File: config.mk
export PLATFORM = asap7
export DESIGN_NAME = dma_cmd_queue
export DESIGN_NICKNAME = d
export VERILOG_FILES = /design/src/rtl/dma_pkg.sv /design/src/rtl/dma_cmd_fifo.sv /design/src/rtl/dma_cmd_queue.sv
export SDC_FILE = /design/constraint.sdc
export NUM_CORES = 1
export LEC_CHECK = 0
export ABC_AREA = 1
export BUFFER_PORTS_ARGS = -buffer_cell BUFx2_ASAP7_75t_R
export CAP_MARGIN = 20
export CORE_ASPECT_RATIO = 0.6
export CORE_MARGIN = 1.5
export CORE_UTILIZATION = 50
export CORNER = TC
export CTS_CLUSTER_DIAMETER = 50
export DETAILED_ROUTE_END_ITERATION = 6
export PLACE_DENSITY = 0.7
export SYNTH_ARGS = -nofsm -noshare
export SYNTH_HDL_FRONTEND = slang
export SYNTH_SLANG_ARGS = --single-unit
export TNS_END_PERCENT = 10
File: constraint.sdc
# times in ps, capacitances in fF
create_clock -name clock -period 930 [get_ports clock]
set_input_delay 93 -clock clock [delete_from_list [all_inputs] [get_ports clock]]
set_output_delay 93 -clock clock [all_outputs]
set_load 0.5 [all_outputs]
File: src/rtl/dma_pkg.sv
// Shared types and constants for the DMA command queue: address widths,
// transfer direction encodings, the queued command record and FSM states.
package dma_pkg;

  localparam int SIZE      = 16;   // shared-memory word pointer width
  localparam int PROCSIZE  = 12;   // processor-memory address / word-count width
  localparam int WORD_SIZE = 32;   // bits per transferred word
  localparam int PAGE_SIZE = 256;  // words per shared-memory page

  localparam logic READ  = 1'b0;   // shared memory -> processor memory
  localparam logic WRITE = 1'b1;   // processor memory -> shared memory

  typedef struct packed {
    logic                action;
    logic [SIZE-1:0]     ptr;
    logic [PROCSIZE-1:0] copy_start;
    logic [PROCSIZE-1:0] copy_length;
  } dma_cmd_t;

  typedef enum logic [1:0] {
    IDLE,
    ISSUE,
    WAIT_ACK,
    ERROR
  } dma_state_t;

  // A zero-length command completes without involving the DMA engine.
  function automatic logic is_empty_cmd(input dma_cmd_t c);
    return c.copy_length == '0;
  endfunction

endpackage

File: src/rtl/dma_cmd_fifo.sv
// Command FIFO for the DMA queue. The head entry stays in place until the
// controller pops it, so an in-flight command still counts toward the level.
// Pointers are log2(DEPTH) bits wide and wrap naturally (DEPTH is a power of two).
module dma_cmd_fifo
  import dma_pkg::*;
#(
  parameter int DEPTH = 4
) (
  input  logic                     clk_i,
  input  logic                     clr_i,
  input  logic                     push_i,
  input  logic                     pop_i,
  input  dma_cmd_t                 data_i,
  output dma_cmd_t                 head_o,
  output logic [$clog2(DEPTH):0]   level_o
);

  localparam int AW = $clog2(DEPTH);
  localparam int LW = AW + 1;

  logic [AW-1:0] wr_q, wr_d;
  logic [AW-1:0] rd_q, rd_d;
  logic [LW-1:0] level_q, level_d;
  logic          push_ok;
  logic          pop_ok;
  dma_cmd_t      mem_q [DEPTH];

  // Next-state for pointers and occupancy; a push into a full FIFO is dropped
  // even when a pop happens on the same edge.
  always_comb begin
    push_ok = push_i && (level_q != LW'(DEPTH));
    pop_ok  = pop_i && (level_q != '0);
    wr_d    = push_ok ? wr_q + AW'(1) : wr_q;
    rd_d    = pop_ok ? rd_q + AW'(1) : rd_q;
    level_d = level_q;
    case ({push_ok, pop_ok})
      2'b10:   level_d = level_q + LW'(1);
      2'b01:   level_d = level_q - LW'(1);
      default: level_d = level_q;
    endcase
  end

  // Control state: cleared by the queue reset, otherwise follows next-state.
  always_ff @(posedge clk_i) begin
    if (clr_i) begin
      wr_q    <= '0;
      rd_q    <= '0;
      level_q <= '0;
    end else begin
      wr_q    <= wr_d;
      rd_q    <= rd_d;
      level_q <= level_d;
    end
  end

  // Entry storage carries no reset; stale contents are never read while empty.
  always_ff @(posedge clk_i) begin
    if (push_ok && !clr_i) begin
      mem_q[wr_q] <= data_i;
    end
  end

  assign head_o  = mem_q[rd_q];
  assign level_o = level_q;

endmodule

File: src/rtl/dma_cmd_queue.sv
// DMA command queue: buffers processor commands and hands them one at a time
// to a DMA engine using a toggle handshake (trigger out, ack back). A command
// leaves the FIFO only when its ack toggle is seen; a missing ack within
// TIMEOUT cycles latches a sticky error until the next start.
module dma_cmd_queue
  import dma_pkg::*;
#(
  parameter int DEPTH   = 4,
  parameter int TIMEOUT = 255
) (
  input  logic                   clock,
  input  logic                   start,
  input  logic                   cmd_valid,
  output logic                   cmd_ready,
  input  logic                   cmd_action,
  input  logic [SIZE-1:0]        cmd_ptr,
  input  logic [PROCSIZE-1:0]    cmd_copy_start,
  input  logic [PROCSIZE-1:0]    cmd_copy_length,
  output logic                   trigger,
  input  logic                   ack,
  output logic                   action,
  output logic [SIZE-1:0]        ptr,
  output logic [PROCSIZE-1:0]    copy_start,
  output logic [PROCSIZE-1:0]    copy_length,
  output logic                   busy,
  output logic                   done,
  output logic                   timeout_err,
  output logic [$clog2(DEPTH):0] level
);

  localparam int LW = $clog2(DEPTH) + 1;
  localparam int CW = $clog2(TIMEOUT + 1);

  dma_state_t    state_q;
  dma_cmd_t      cmd_q;
  logic          trigger_q;
  logic          busy_q;
  logic          done_q;
  logic          err_q;
  logic          last_ack_q;
  logic [CW-1:0] cnt_q;

  dma_cmd_t      in_cmd;
  dma_cmd_t      head;
  logic [LW-1:0] fifo_level;
  logic          has_head;
  logic          ack_seen;
  logic          push;
  logic          pop;

  dma_cmd_fifo #(
    .DEPTH (DEPTH)
  ) u_fifo (
    .clk_i   (clock),
    .clr_i   (start),
    .push_i  (push),
    .pop_i   (pop),
    .data_i  (in_cmd),
    .head_o  (head),
    .level_o (fifo_level)
  );

  // Handshake decode; cmd_ready looks only at registered state so the
  // processor side never sees a combinational path from ack or cmd_valid.
  always_comb begin
    in_cmd.action      = cmd_action;
    in_cmd.ptr         = cmd_ptr;
    in_cmd.copy_start  = cmd_copy_start;
    in_cmd.copy_length = cmd_copy_length;
    cmd_ready          = (fifo_level != LW'(DEPTH)) && (state_q != ERROR);
    push               = cmd_valid && cmd_ready;
    has_head           = fifo_level != '0;
    ack_seen           = ack != last_ack_q;
    pop                = 1'b0;
    if (!start) begin
      case (state_q)
        IDLE:     pop = has_head && is_empty_cmd(head);
        WAIT_ACK: pop = ack_seen;
        default:  pop = 1'b0;
      endcase
    end
  end

  // Issue/acknowledge FSM with registered outputs; start overrides everything
  // and resynchronises last_ack to the current ack level.
  always_ff @(posedge clock) begin
    if (start) begin
      state_q    <= IDLE;
      cmd_q      <= '0;
      trigger_q  <= 1'b0;
      busy_q     <= 1'b0;
      done_q     <= 1'b0;
      err_q      <= 1'b0;
      cnt_q      <= '0;
      last_ack_q <= ack;
    end else begin
      done_q <= 1'b0;
      case (state_q)
        IDLE: begin
          // Acks arriving here belong to nothing in flight; absorb them.
          last_ack_q <= ack;
          if (has_head) begin
            if (is_empty_cmd(head)) begin
              done_q <= 1'b1;
            end else begin
              cmd_q   <= head;
              state_q <= ISSUE;
            end
          end
        end
        ISSUE: begin
          last_ack_q <= ack;
          trigger_q  <= ~trigger_q;
          cnt_q      <= '0;
          busy_q     <= 1'b1;
          state_q    <= WAIT_ACK;
        end
        WAIT_ACK: begin
          if (ack_seen) begin
            last_ack_q <= ack;
            done_q     <= 1'b1;
            busy_q     <= 1'b0;
            state_q    <= IDLE;
          end else if (cnt_q == CW'(TIMEOUT - 1)) begin
            // This edge is the TIMEOUT-th waiting cycle; the command stays queued.
            err_q   <= 1'b1;
            state_q <= ERROR;
          end else begin
            cnt_q <= cnt_q + CW'(1);
          end
        end
        default: begin
          // ERROR: frozen until start.
          state_q <= ERROR;
        end
      endcase
    end
  end

  assign trigger     = trigger_q;
  assign action      = cmd_q.action;
  assign ptr         = cmd_q.ptr;
  assign copy_start  = cmd_q.copy_start;
  assign copy_length = cmd_q.copy_length;
  assign busy        = busy_q;
  assign done        = done_q;
  assign timeout_err = err_q;
  assign level       = fifo_level;

endmodule

# Word level (Yosys, flattened, before mapping)
# Memory sizes are Yosys's and may differ from the RTL's. A register that Yosys moved wholly into a read port is not among the register bits.
# Cells that the tools add are included.
[word_totals]
regBits = 63
latchBits = 0
mem_bits_rw = 164
romBits = 0
inputBits = 45
output_inout_bits = 49
n_memories = 1
[memory_table]
columns = ["name", "depth", "width", "rd", "rd_ports_with_merged_regs", "wr", "line", "source"]
rows = [
  ["u_fifo.mem_q", 4, 41, 1, 1, 1, "dma_cmd_fifo.sv:26", "dma_cmd_t mem_q [DEPTH];"],
]
[op_classes]
add_sub_neg = 5
mul = 0
n_div = 0
order_cmp = 0
eq_ne = 15
n_shift = 0
mux = 24
n_bitwise = 3
n_reduce_logical = 20
[op_table]
columns = ["op", "count"]
rows = [
  ["two-way mux 8 bit", 2],
  ["one-hot mux 8 bit (2 select lines)", 1],
  ["zero test 12 bit", 1],
  ["two-way mux 2 bit", 6],
  ["AND reduction 3 bit", 4],
  ["inequality test 2 bit (second input constant)", 5],
  ["two-way mux 1 bit", 9],
  ["inequality test 3 bit (second input constant)", 3],
  ["adder 8 x 1 -> 8 bit (second input constant)", 1],
  ["equality test 8 bit (second input constant)", 1],
  ["one-hot mux 1 bit (2 select lines)", 4],
  ["logical AND 1 bit", 6],
  ["one-hot mux 2 bit (3 select lines)", 1],
  ["one-hot mux 3 bit (2 select lines)", 1],
  ["nonzero test 3 bit", 2],
  ["adder 2 x 1 -> 2 bit (second input constant)", 2],
  ["equality test 2 x 1 -> 1 bit (second input constant)", 2],
  ["equality test 2 bit (second input constant)", 2],
  ["AND reduction 2 bit", 2],
  ["nonzero test 2 bit", 2],
  ["adder 3 x 1 -> 3 bit (second input constant)", 1],
  ["inverter 1 bit", 3],
  ["subtractor 3 x 1 -> 3 bit (second input constant)", 1],
  ["zero test 2 bit", 1],
  ["4 further kinds", 4],
]

# Depth between registers and ports, before layout
# Gate-level depths: netlist of the first run.
[logic_depth]
word_depth = 7
mapped_depth = 16
ltp_nobuf = 14

# By module
# From an unflattened synthesis of the first run, not the netlist that was laid out.
[unflattened]
cells_unflattened = 1425
hier_area_um2 = 172.146
[modules_own_cells]
columns = ["module", "n_inst", "cells_each", "area_per_inst_um2", "seq_area_each_um2"]
rows = [
  ["dma_cmd_fifo", 1, 1073, 129.820, 50.447],
  ["dma_cmd_queue", 1, 352, 42.326, 16.330],
]

# Worst setup path before layout of the first run
# Ideal clock, no wire load.
[synth_timing]
kind = "reg-to-reg"
from = "register (tool-made name)"
to = "register u_fifo.level_q[1] (netlist: u_fifo.level_o[1])"
arrival_time_ps = 327.6
required_ps = 912.1
setup_slack_ps = 584.5
stages_incl_launch_ff = 15
n_path_buf = 1
synth_period_minus_slack_ps = 345.5
cell_sequence = "DFFHQNx1 INVx4 BUFx12f NOR2x1 NOR2x1 NOR2x1 NOR2x1 NAND2x1 NOR3x1 NAND3x1 AOI21x1 NAND2x1 NAND2x2 NOR2x1 OA21x2"
[synth_rtl]
columns = ["item", "line", "source"]
rows = [
  ["to (signal assigned)", "dma_cmd_fifo.sv:52", "level_q <= level_d;"],
  ["to (decl)", "dma_cmd_fifo.sv:23", "logic [LW-1:0] level_q, level_d;"],
]

==> flow_summary.ini, run 1 <==
[logic_synthesis]
synth-seq-cells = 229
yosysWarnings = 1
synth_cell_types = 26
ys_seq_area_share_pct = 44.4
synth_fp_nets = 1182
synthCells = 1137
avgSynthCellArea_sq_um = 0.132
synthesis.area_sq_um = 150

[route]
m2_length_um = 1340
wirelength_um = 2770
wl_m3_um = 1120
drc = 0
wl_per_cell_um = 2.16
ant_nets = 0
vias_per_cell = 7.38
first_pass_iters = 3
vias = 9452
m4_length_um = 211
dr.first_iter.drc_count = 142

[run]
max_cap_violations = 0

[placed_design]
gp_congestion = 0.539
place_area_sq_um = 154
portBuffers = 93
dp_hpwl_um = 1750

[sta]
fin_crit_ps = 598
setup_violations = 0
finalSetupTns_ps = 0
worstMarginPinSlew_ps = 255
slew_violations = 0
rsz0062_at_grt = false
fin_skew_ps = 8.62
finalHoldWorstSlack_ps = 35.5
fmax_mhz = 1670
slew_headroom_pct = 20.2
hold_violations = 0
fin_crit_sh_pct = 64.3

[hold_path]
hold_path.class = in -> reg

[power]
powerDensity_nw_per_um2 = 6020
seq_power_share_pct = 51.0
peakVddDrop_mv = 1.57
p_leak_uw = 0.138
p_clk_share_pct = 22.1
combPwrFrac_pct = 26.9
swShare_pct = 27.9
internal-power_uw = 690
p_sw_uw = 267

[cts]
tritoncts = built
cts_sinks = 229
insertion_delay_ps = 84
cts_resized = 0
path_clk_slew_ps = 17
cts-htree-levels = 1
cts_buffers = 13
clock_path_buffers = 3
hold_buffers = 0
root_buffer = BUFx8
cts_setup_buffers = 0

[cells_and_area]
nets = 1221
n_fill_cell = 1520
fin_area_sq_um = 159
mostFrequentLayoutCells = NAND2x1, OA21x2, DFFHQNx1
drive_gt1_share_pct = 33.6
final_common_cell = NAND2x1
area_delta_synth_final_pct = 5.75
antennaDiodeCount = 0

[grt]
grt_pass1_vias = 8278
grt_usage_pct = 7.98
grt_remaining_overflow = 0
grt_max_degree = 83
grt_pass1_wl_um = 4350

[worst_setup_path]
worst-path-buf-inv = 3
slowest_delay_ps = 129
crit_chain = INVx4, NOR2x1, NOR2x1, NOR2x2, NOR2x1, NAND2x1, NOR3x1, NOR2x1, INVx1, BUFx3, OA21x2
criticalPathCategory = reg -> reg
crit_fanout = 49
cp.required_ps = 997
crit_family = buffers and inverters
cp.arrival_ps = 665
crit_top_cell = NOR2x1
crit_path_end_kind = register
startpoint_type = register
slowest_stage = DFFHQNx3

[floorplanning]
initial_core_util_pct = 50.8
io_pins = 94
die-area_sq_um = 417
die_height_um = 16.4
die_w_um = 25.4
coreArea_sq_um = 296
rows = 49

[status]
outcome = complete, no violations
[registers in the layout, summed over array words and instances (netlist names), 2 cells and up, named ones only]
register        count
u_fifo.mem_q      164
state_q             2
u_fifo.rd_q         2
cnt_q               8
copy_length        12
u_fifo.level_o      3
ptr                16
copy_start         12
u_fifo.wr_q         2
[power groups by stage]
stage               sequential, uW  clock, uW  combinational (uW)
global placement               500          0                 256
finish                         488        211                 258
floorplan                      493          0                 224
global route                   492        221                 273
detailed placement             499          0                 258
CTS                            489        213                 260
[cell type report]
| class | count | area (sq um) | share of cell area [%] |
|---|---|---|---|
| multi-input cells | 755 | 73.1 | 46.0 |
| flip-flops and latches | 229 | 66.8 | 42.0 |
| repair buffers | 102 | 7.68 | 4.83 |
| clock buffers | 19 | 4.80 | 3.02 |
| inverters | 75 | 3.40 | 2.14 |
| well taps | 98 | 2.86 | 1.80 |
| clock inverters | 3 | 0.292 | 0.183 |
[stage by stage]
| stage | util (%) | worst slack [ps] | total power [uW] | std cells |
|---|---|---|---|---|
| floorplan | - | 585 | 717 | 1137 |
| global placement | 52.0 | 350 | 756 | 1259 |
| detailed placement | 52.0 | 345 | 757 | 1259 |
| CTS | 53.8 | 348 | 962 | 1281 |
| global route | 53.8 | 308 | 986 | 1281 |
| finish | 53.8 | 332 | 957 | 1281 |
[cell usage after synthesis (all sizes together)]
| library cell | count | share of area (%) |
|---|---|---|
| DFFHQN | 229 | 44 |
| BUF | 78 | 4.7 |
| NAND3 | 4 | 0.43 |
| OR3 | 9 | 0.52 |
| OA21 | 251 | 17 |
| AND3 | 16 | 0.93 |
| AND5 | 2 | 0.16 |
| NOR2 | 83 | 4.9 |
| OR2 | 1 | 0.058 |
| AOI21 | 33 | 2.6 |
| AO32 | 30 | 2.3 |
| INV | 75 | 2.3 |
| OAI21 | 28 | 2.2 |
| NOR3 | 1 | 0.11 |
| AND2 | 10 | 0.58 |
| OA211 | 2 | 0.16 |
| NAND2 | 277 | 16 |
| AO21 | 7 | 0.41 |
| XOR2 | 1 | 0.11 |
[worst paths after layout]
kind | cells after the start | slack (ps) | endpoint | from
max | 11 | 332 | copy_start[7] | register
min | 2 | 36 | last_ack_q | ack
max reg2reg | 11 | 332 | copy_start[7] | register
min reg2reg | 2 | 66 | cnt_q[3] | cnt_q[3]
[kinds of logic after synthesis]
kind of cell / count (synthesis) / synth area share (%)
flip-flops: 229 / 44.4
AND/OR/NAND/NOR: 403 / 23.9
buffers and inverters: 153 / 6.92
AO/OA/AOI/OAI: 351 / 24.7
XOR/XNOR: 1 / 0.107
[metal layers]
metal	track usage (%)	vias to the layer above	part of all wire [%]
M7	0	-	0
M6	0	0	0
M5	1.58	0	3.4
M4	2.14	78	7.6
M3	13.7	423	41
M2	21.6	5161	48
M1	-	3790	-
No activity file was read; power rests on OpenSTA's default activity.
==> run 2, diff against run 1 <==
Settings changed: PLACE_DENSITY 0.7 to 0.73.
Clock period 930 ps to 500 ps, I/O delays scaled along.
==> run 2 against run 1 <==
Compared with the run above: critical path depth stayed put; register-to-register slack lost 280 ps; maximum frequency is 32% higher; wire length grew 2.1%; sequential power up 86%; count of clock-buffer cells in the layout unchanged; final cell count rose by 4.4%; via count increased by 4.8%; cell area is 3.0% higher; power rose by 87%; sequential cell count unchanged; clock skew is 0.30 ps lower; critical path type unchanged; critical endpoint unchanged; highest routed layer unchanged.
==> flow_summary.ini, run 2 (synthesis gave the netlist of run 1 again) <==
[status]
outcome = complete, no violations

[grt]
grt_max_degree = 83
grt_pass1_vias = 8834
grt_pass1_wl_um = 4540
grt_usage_pct = 8.24
grt_remaining_overflow = 0

[sta]
finalSetupTns_ps = 0
rsz0062_at_grt = false
slew_violations = 0
setup_violations = 0
worstMarginPinSlew_ps = 265
fin_crit_sh_pct = 90.3
fmax_mhz = 2220
fin_skew_ps = 8.31
layout_setup_ws_ps = 48.6
slew_headroom_pct = 17.0
hold_violations = 0
fin_crit_ps = 451

[route]
drc = 0
wirelength_um = 2830
vias = 9904
vias_per_cell = 7.41
ant_nets = 0
wl_per_cell_um = 2.11
first_pass_iters = 4
dr.first_iter.drc_count = 114

[floorplanning]
initial_core_util_pct = 50.8
die-area_sq_um = 417
die_height_um = 16.4
coreArea_sq_um = 296
die_w_um = 25.4
io_pins = 94
rows = 49

[hold_path]
hold_path.class = in -> reg
min_path_cells = 3
worstHoldEndpoint = u_fifo.wr_q[0]
min_from = cmd_valid

[cts]
tritoncts = built
cts_resized = 0
path_clk_slew_ps = 23
root_buffer = BUFx8
cts_buffers = 13
cts_sinks = 229
clock_path_buffers = 3
cts-htree-levels = 1
insertion_delay_ps = 84

[worst_setup_path]
startpoint_type = register
crit_fanout = 33
cp.arrival_ps = 519
crit_path_end_kind = register
worstRegToRegCells = 11
worstReg2RegEnd = copy_start[7]
cp.required_ps = 568
criticalPathCategory = reg -> reg
rrSetupSlack_ps = 49

[cells_and_area]
final_common_cell = NAND2x1
drive_gt1_share_pct = 36.6
finalNonFillerCells = 1337
area_delta_synth_final_pct = 8.90
nets = 1277
mostFrequentLayoutCells = NAND2x1, OA21x2, DFFHQNx1
antennaDiodeCount = 0
regMostFlops = u_fifo.mem_q
n_fill_cell = 1523
largest_reg_flops = 164

[power]
powerDensity_nw_per_um2 = 10900
peakVddDrop_mv = 3.23
p_leak_uw = 0.145

[placed_design]
dp.cells = 1272
pre_cts_ws_ps = 57.5
gp_congestion = 0.544
dp_hpwl_um = 1840
portBuffers = 93

[run]
max_cap_violations = 0
run 2: cell count changes in the layout (fill, tap and decap cells not counted):
cell / change
BUFx6f: +4
INVx6: +1
BUFx10: +1
BUFx3: +7
BUFx4f: +2
INVx3: -1
BUFx2: +42
run 2: timing repair:
item | in CTS | in global routing
setup buffers | 0 | 0
hold buffers | 43 | 0
hold endpoints to repair | 166 | 0
run 2: layout make-up:
| class | count | area (sq um) | area share, % |
|---|---|---|---|
| multi-input cells | 755 | 73.1 | 44.7 |
| flip-flops and latches | 229 | 66.8 | 40.8 |
| repair buffers | 158 | 12.4 | 7.59 |
| clock buffers | 19 | 4.75 | 2.90 |
| inverters | 75 | 3.40 | 2.07 |
| well taps | 98 | 2.86 | 1.75 |
| clock inverters | 3 | 0.335 | 0.205 |
run 2: stage by stage:
step | hold slack, ps | utilization (%) | cell area, sq um | power [uW]
after floorplan | 58.2 | - | 150 | 1330
after detailed placement | 65.6 | 52.6 | 155 | 1410
after global routing | 3.48 | 55.4 | 164 | 1840
final | 2.67 | 55.4 | 164 | 1790
after CTS | 2.55 | 55.4 | 164 | 1800
after global placement | 64.2 | 52.6 | 155 | 1410
run 2: routing by layer:
metal	track usage, %	routed length, um
M2	22.4	1340
M3	14.4	1170
M4	1.92	235
M5	1.44	77
M6	0	0
M7	0	0
run 2: worst max-delay path, stage by stage (launching register included):
cell and delay, ps:
DFFHQNx3 94, INVx4 50, NOR2x1 24, NOR2x1 18, NOR2x1 22, NOR2x1 18, NAND2x1 17, NOR3x1 24
NOR2x1 34, BUFx3 48, OA21x2 37, OA21x2 22
run 2: worst max-delay path by stage:
stage	endpoint	startpoint	depth (start not counted)	slack (ps)
finish	copy_start[7]	register	11	49
global route	ptr[1]	register	11	28
CTS	copy_start[10]	register	11	59
detailed placement	copy_start[7]	register	11	58
global placement	copy_start[6]	register	11	68
floorplan	u_fifo.level_o[1]	register	14	155
run 2: power by group:
group,internal [uW],switching (uW),total [uW],leakage (uW)
Sequential,796,111,907,0.0515
Combinational,291,200,491,0.0859
Clock,202,188,390,0.00770
==> run 3, diff against run 2 <==
Settings changed: REMOVE_ABC_BUFFERS set to 1.
==> run 3 against run 2 <==
Compared with the run above: via count fell by 3.4%; sequential power barely moved; the run now ends with slew limit, setup timing unresolved; worst setup slack got worse by 79 ps; cell area fell by 1.1%; critical path depth did not move; register-to-register slack got worse by 79 ps; combinational power fell by 1%; global-route usage fell by 0.53 points.
==> flow_summary.ini, run 3 (synthesis gave the netlist of run 1 again) <==
[worst_setup_path]
cp.required_ps = 566
cp.arrival_ps = 596
criticalPathCategory = reg -> reg
crit_fanout = 82
startpoint_type = register
crit_path_end_kind = register

[sta]
hold_violations = 0
fin_crit_ps = 530
setup_violations = 41
fin_skew_ps = 6.65
finalHoldWorstSlack_ps = 9.68
worstMarginPinSlew_ps = 328
fmax_mhz = 1890
fin_crit_sh_pct = 106
rsz0062_at_grt = false
slew_headroom_pct = -2.48
slew_violations = 10
layout_setup_ws_ps = -30.1

[placed_design]
portBuffers = 93
dp_hpwl_um = 1660
gp_congestion = 0.534
dp.cells = 1263

[cts]
cts_sinks = 229
cts-htree-levels = 1
tritoncts = built
clock_path_buffers = 3
cts_buffers = 13
cts_setup_buffers = 0
path_clk_slew_ps = 17
insertion_delay_ps = 80
root_buffer = BUFx8
cts_resized = 0

[cells_and_area]
nets = 1268
regMostFlops = u_fifo.mem_q
finalNonFillerCells = 1326
largest_reg_flops = 164
drive_gt1_share_pct = 36.1
area_delta_synth_final_pct = 7.75
n_fill_cell = 1575
antennaDiodeCount = 0
mostFrequentLayoutCells = NAND2x1, OA21x2, DFFHQNx1
final_common_cell = NAND2x1

[power]
p_leak_uw = 0.142
powerDensity_nw_per_um2 = 10800
peakVddDrop_mv = 3.07

[route]
vias_per_cell = 7.22
wl_per_cell_um = 2.01
dr.first_iter.drc_count = 190
drc = 0
wirelength_um = 2670
ant_nets = 0
first_pass_iters = 4
vias = 9571

[grt]
grt_pass1_vias = 8694
grt_pass1_wl_um = 4270
grt_max_degree = 83
grt_usage_pct = 7.70
grt_remaining_overflow = 0

[floorplanning]
coreArea_sq_um = 296
die_w_um = 25.4
io_pins = 94
rows = 49
initial_core_util_pct = 50.8
die_height_um = 16.4
die-area_sq_um = 417

[run]
max_cap_violations = 0

[status]
outcome = finished, violations left
violations = slew limit, setup timing

[hold_path]
hold_path.class = in -> reg
[run 3: cell count changes in the layout (fill, tap and decap cells not counted), sizes merged]
cell	delta
BUF	-11
[run 3: layout make-up]
| class | instances | area, sq um | area share, % |
|---|---|---|---|
| timing repair buffer | 149 | 11.4 | 7.04 |
| sequential | 229 | 66.8 | 41.2 |
| multi-input combinational | 755 | 73.1 | 45.2 |
| tap | 98 | 2.86 | 1.76 |
| clock buffer | 17 | 4.16 | 2.57 |
| clock inverter | 3 | 0.219 | 0.135 |
| inverter | 75 | 3.40 | 2.10 |
[run 3: worst max-delay path, cell delays in order, from the launching register on]
cell and delay [ps]:
DFFHQNx3 77, BUFx10 45, OAI21x1 44, NOR2x1 20
NOR2x1 25, NOR2x1 19, NAND2x1 16, NOR3x1 22
NOR2x1 21, BUFx3 49, OA21x2 40, OA21x2 22
[run 3: repair_timing]
| item | in CTS | in global routing |
|---|---|---|
| endpoints found under the setup margin | 0 | 0 |
| hold buffers | 43 | 0 |
| hold endpoints to repair | 162 | 0 |
[run 3: power by group]
group          leakage, uW  switching [uW]  internal (uW)
sequential          0.0515             109            796
clock              0.00657             180            175
combinational       0.0836             197            289
total                0.142             486           1260
[run 3: stage by stage]
step / util, % / TNS, ps / power, uW / worst slack, ps / instance area (sq um)
global route: 54.8 / 0 / 1800 / 33.7 / 162
CTS: 54.8 / 0 / 1750 / 69.9 / 162
detailed placement: 52.2 / 0 / 1400 / 70.4 / 154
global placement: 52.2 / 0 / 1400 / 71.4 / 154
finish: 54.8 / -717 / 1750 / -30.1 / 162
floorplan: - / -32703 / 1330 / -594 / 143
[run 3: final timing paths]
check                  from        endpoint  slack, ps  depth (start not counted)
setup / recovery   register          ptr[2]        -30                         11
setup reg to reg   register          ptr[2]        -30                         11
hold reg to reg    cnt_q[3]        cnt_q[3]         65                          2
hold / removal    cmd_valid  u_fifo.wr_q[0]         10                          3
[run 3: routing by layer]
layer / vias up / GRT usage, % / routed length, um
M5: 0 / 1.42 / 83
M3: 391 / 14.0 / 1140
M1: 3882 / - / -
M4: 78 / 2.24 / 205
M7: - / 0 / 0
M6: 0 / 0 / 0
M2: 5220 / 19.9 / 1240
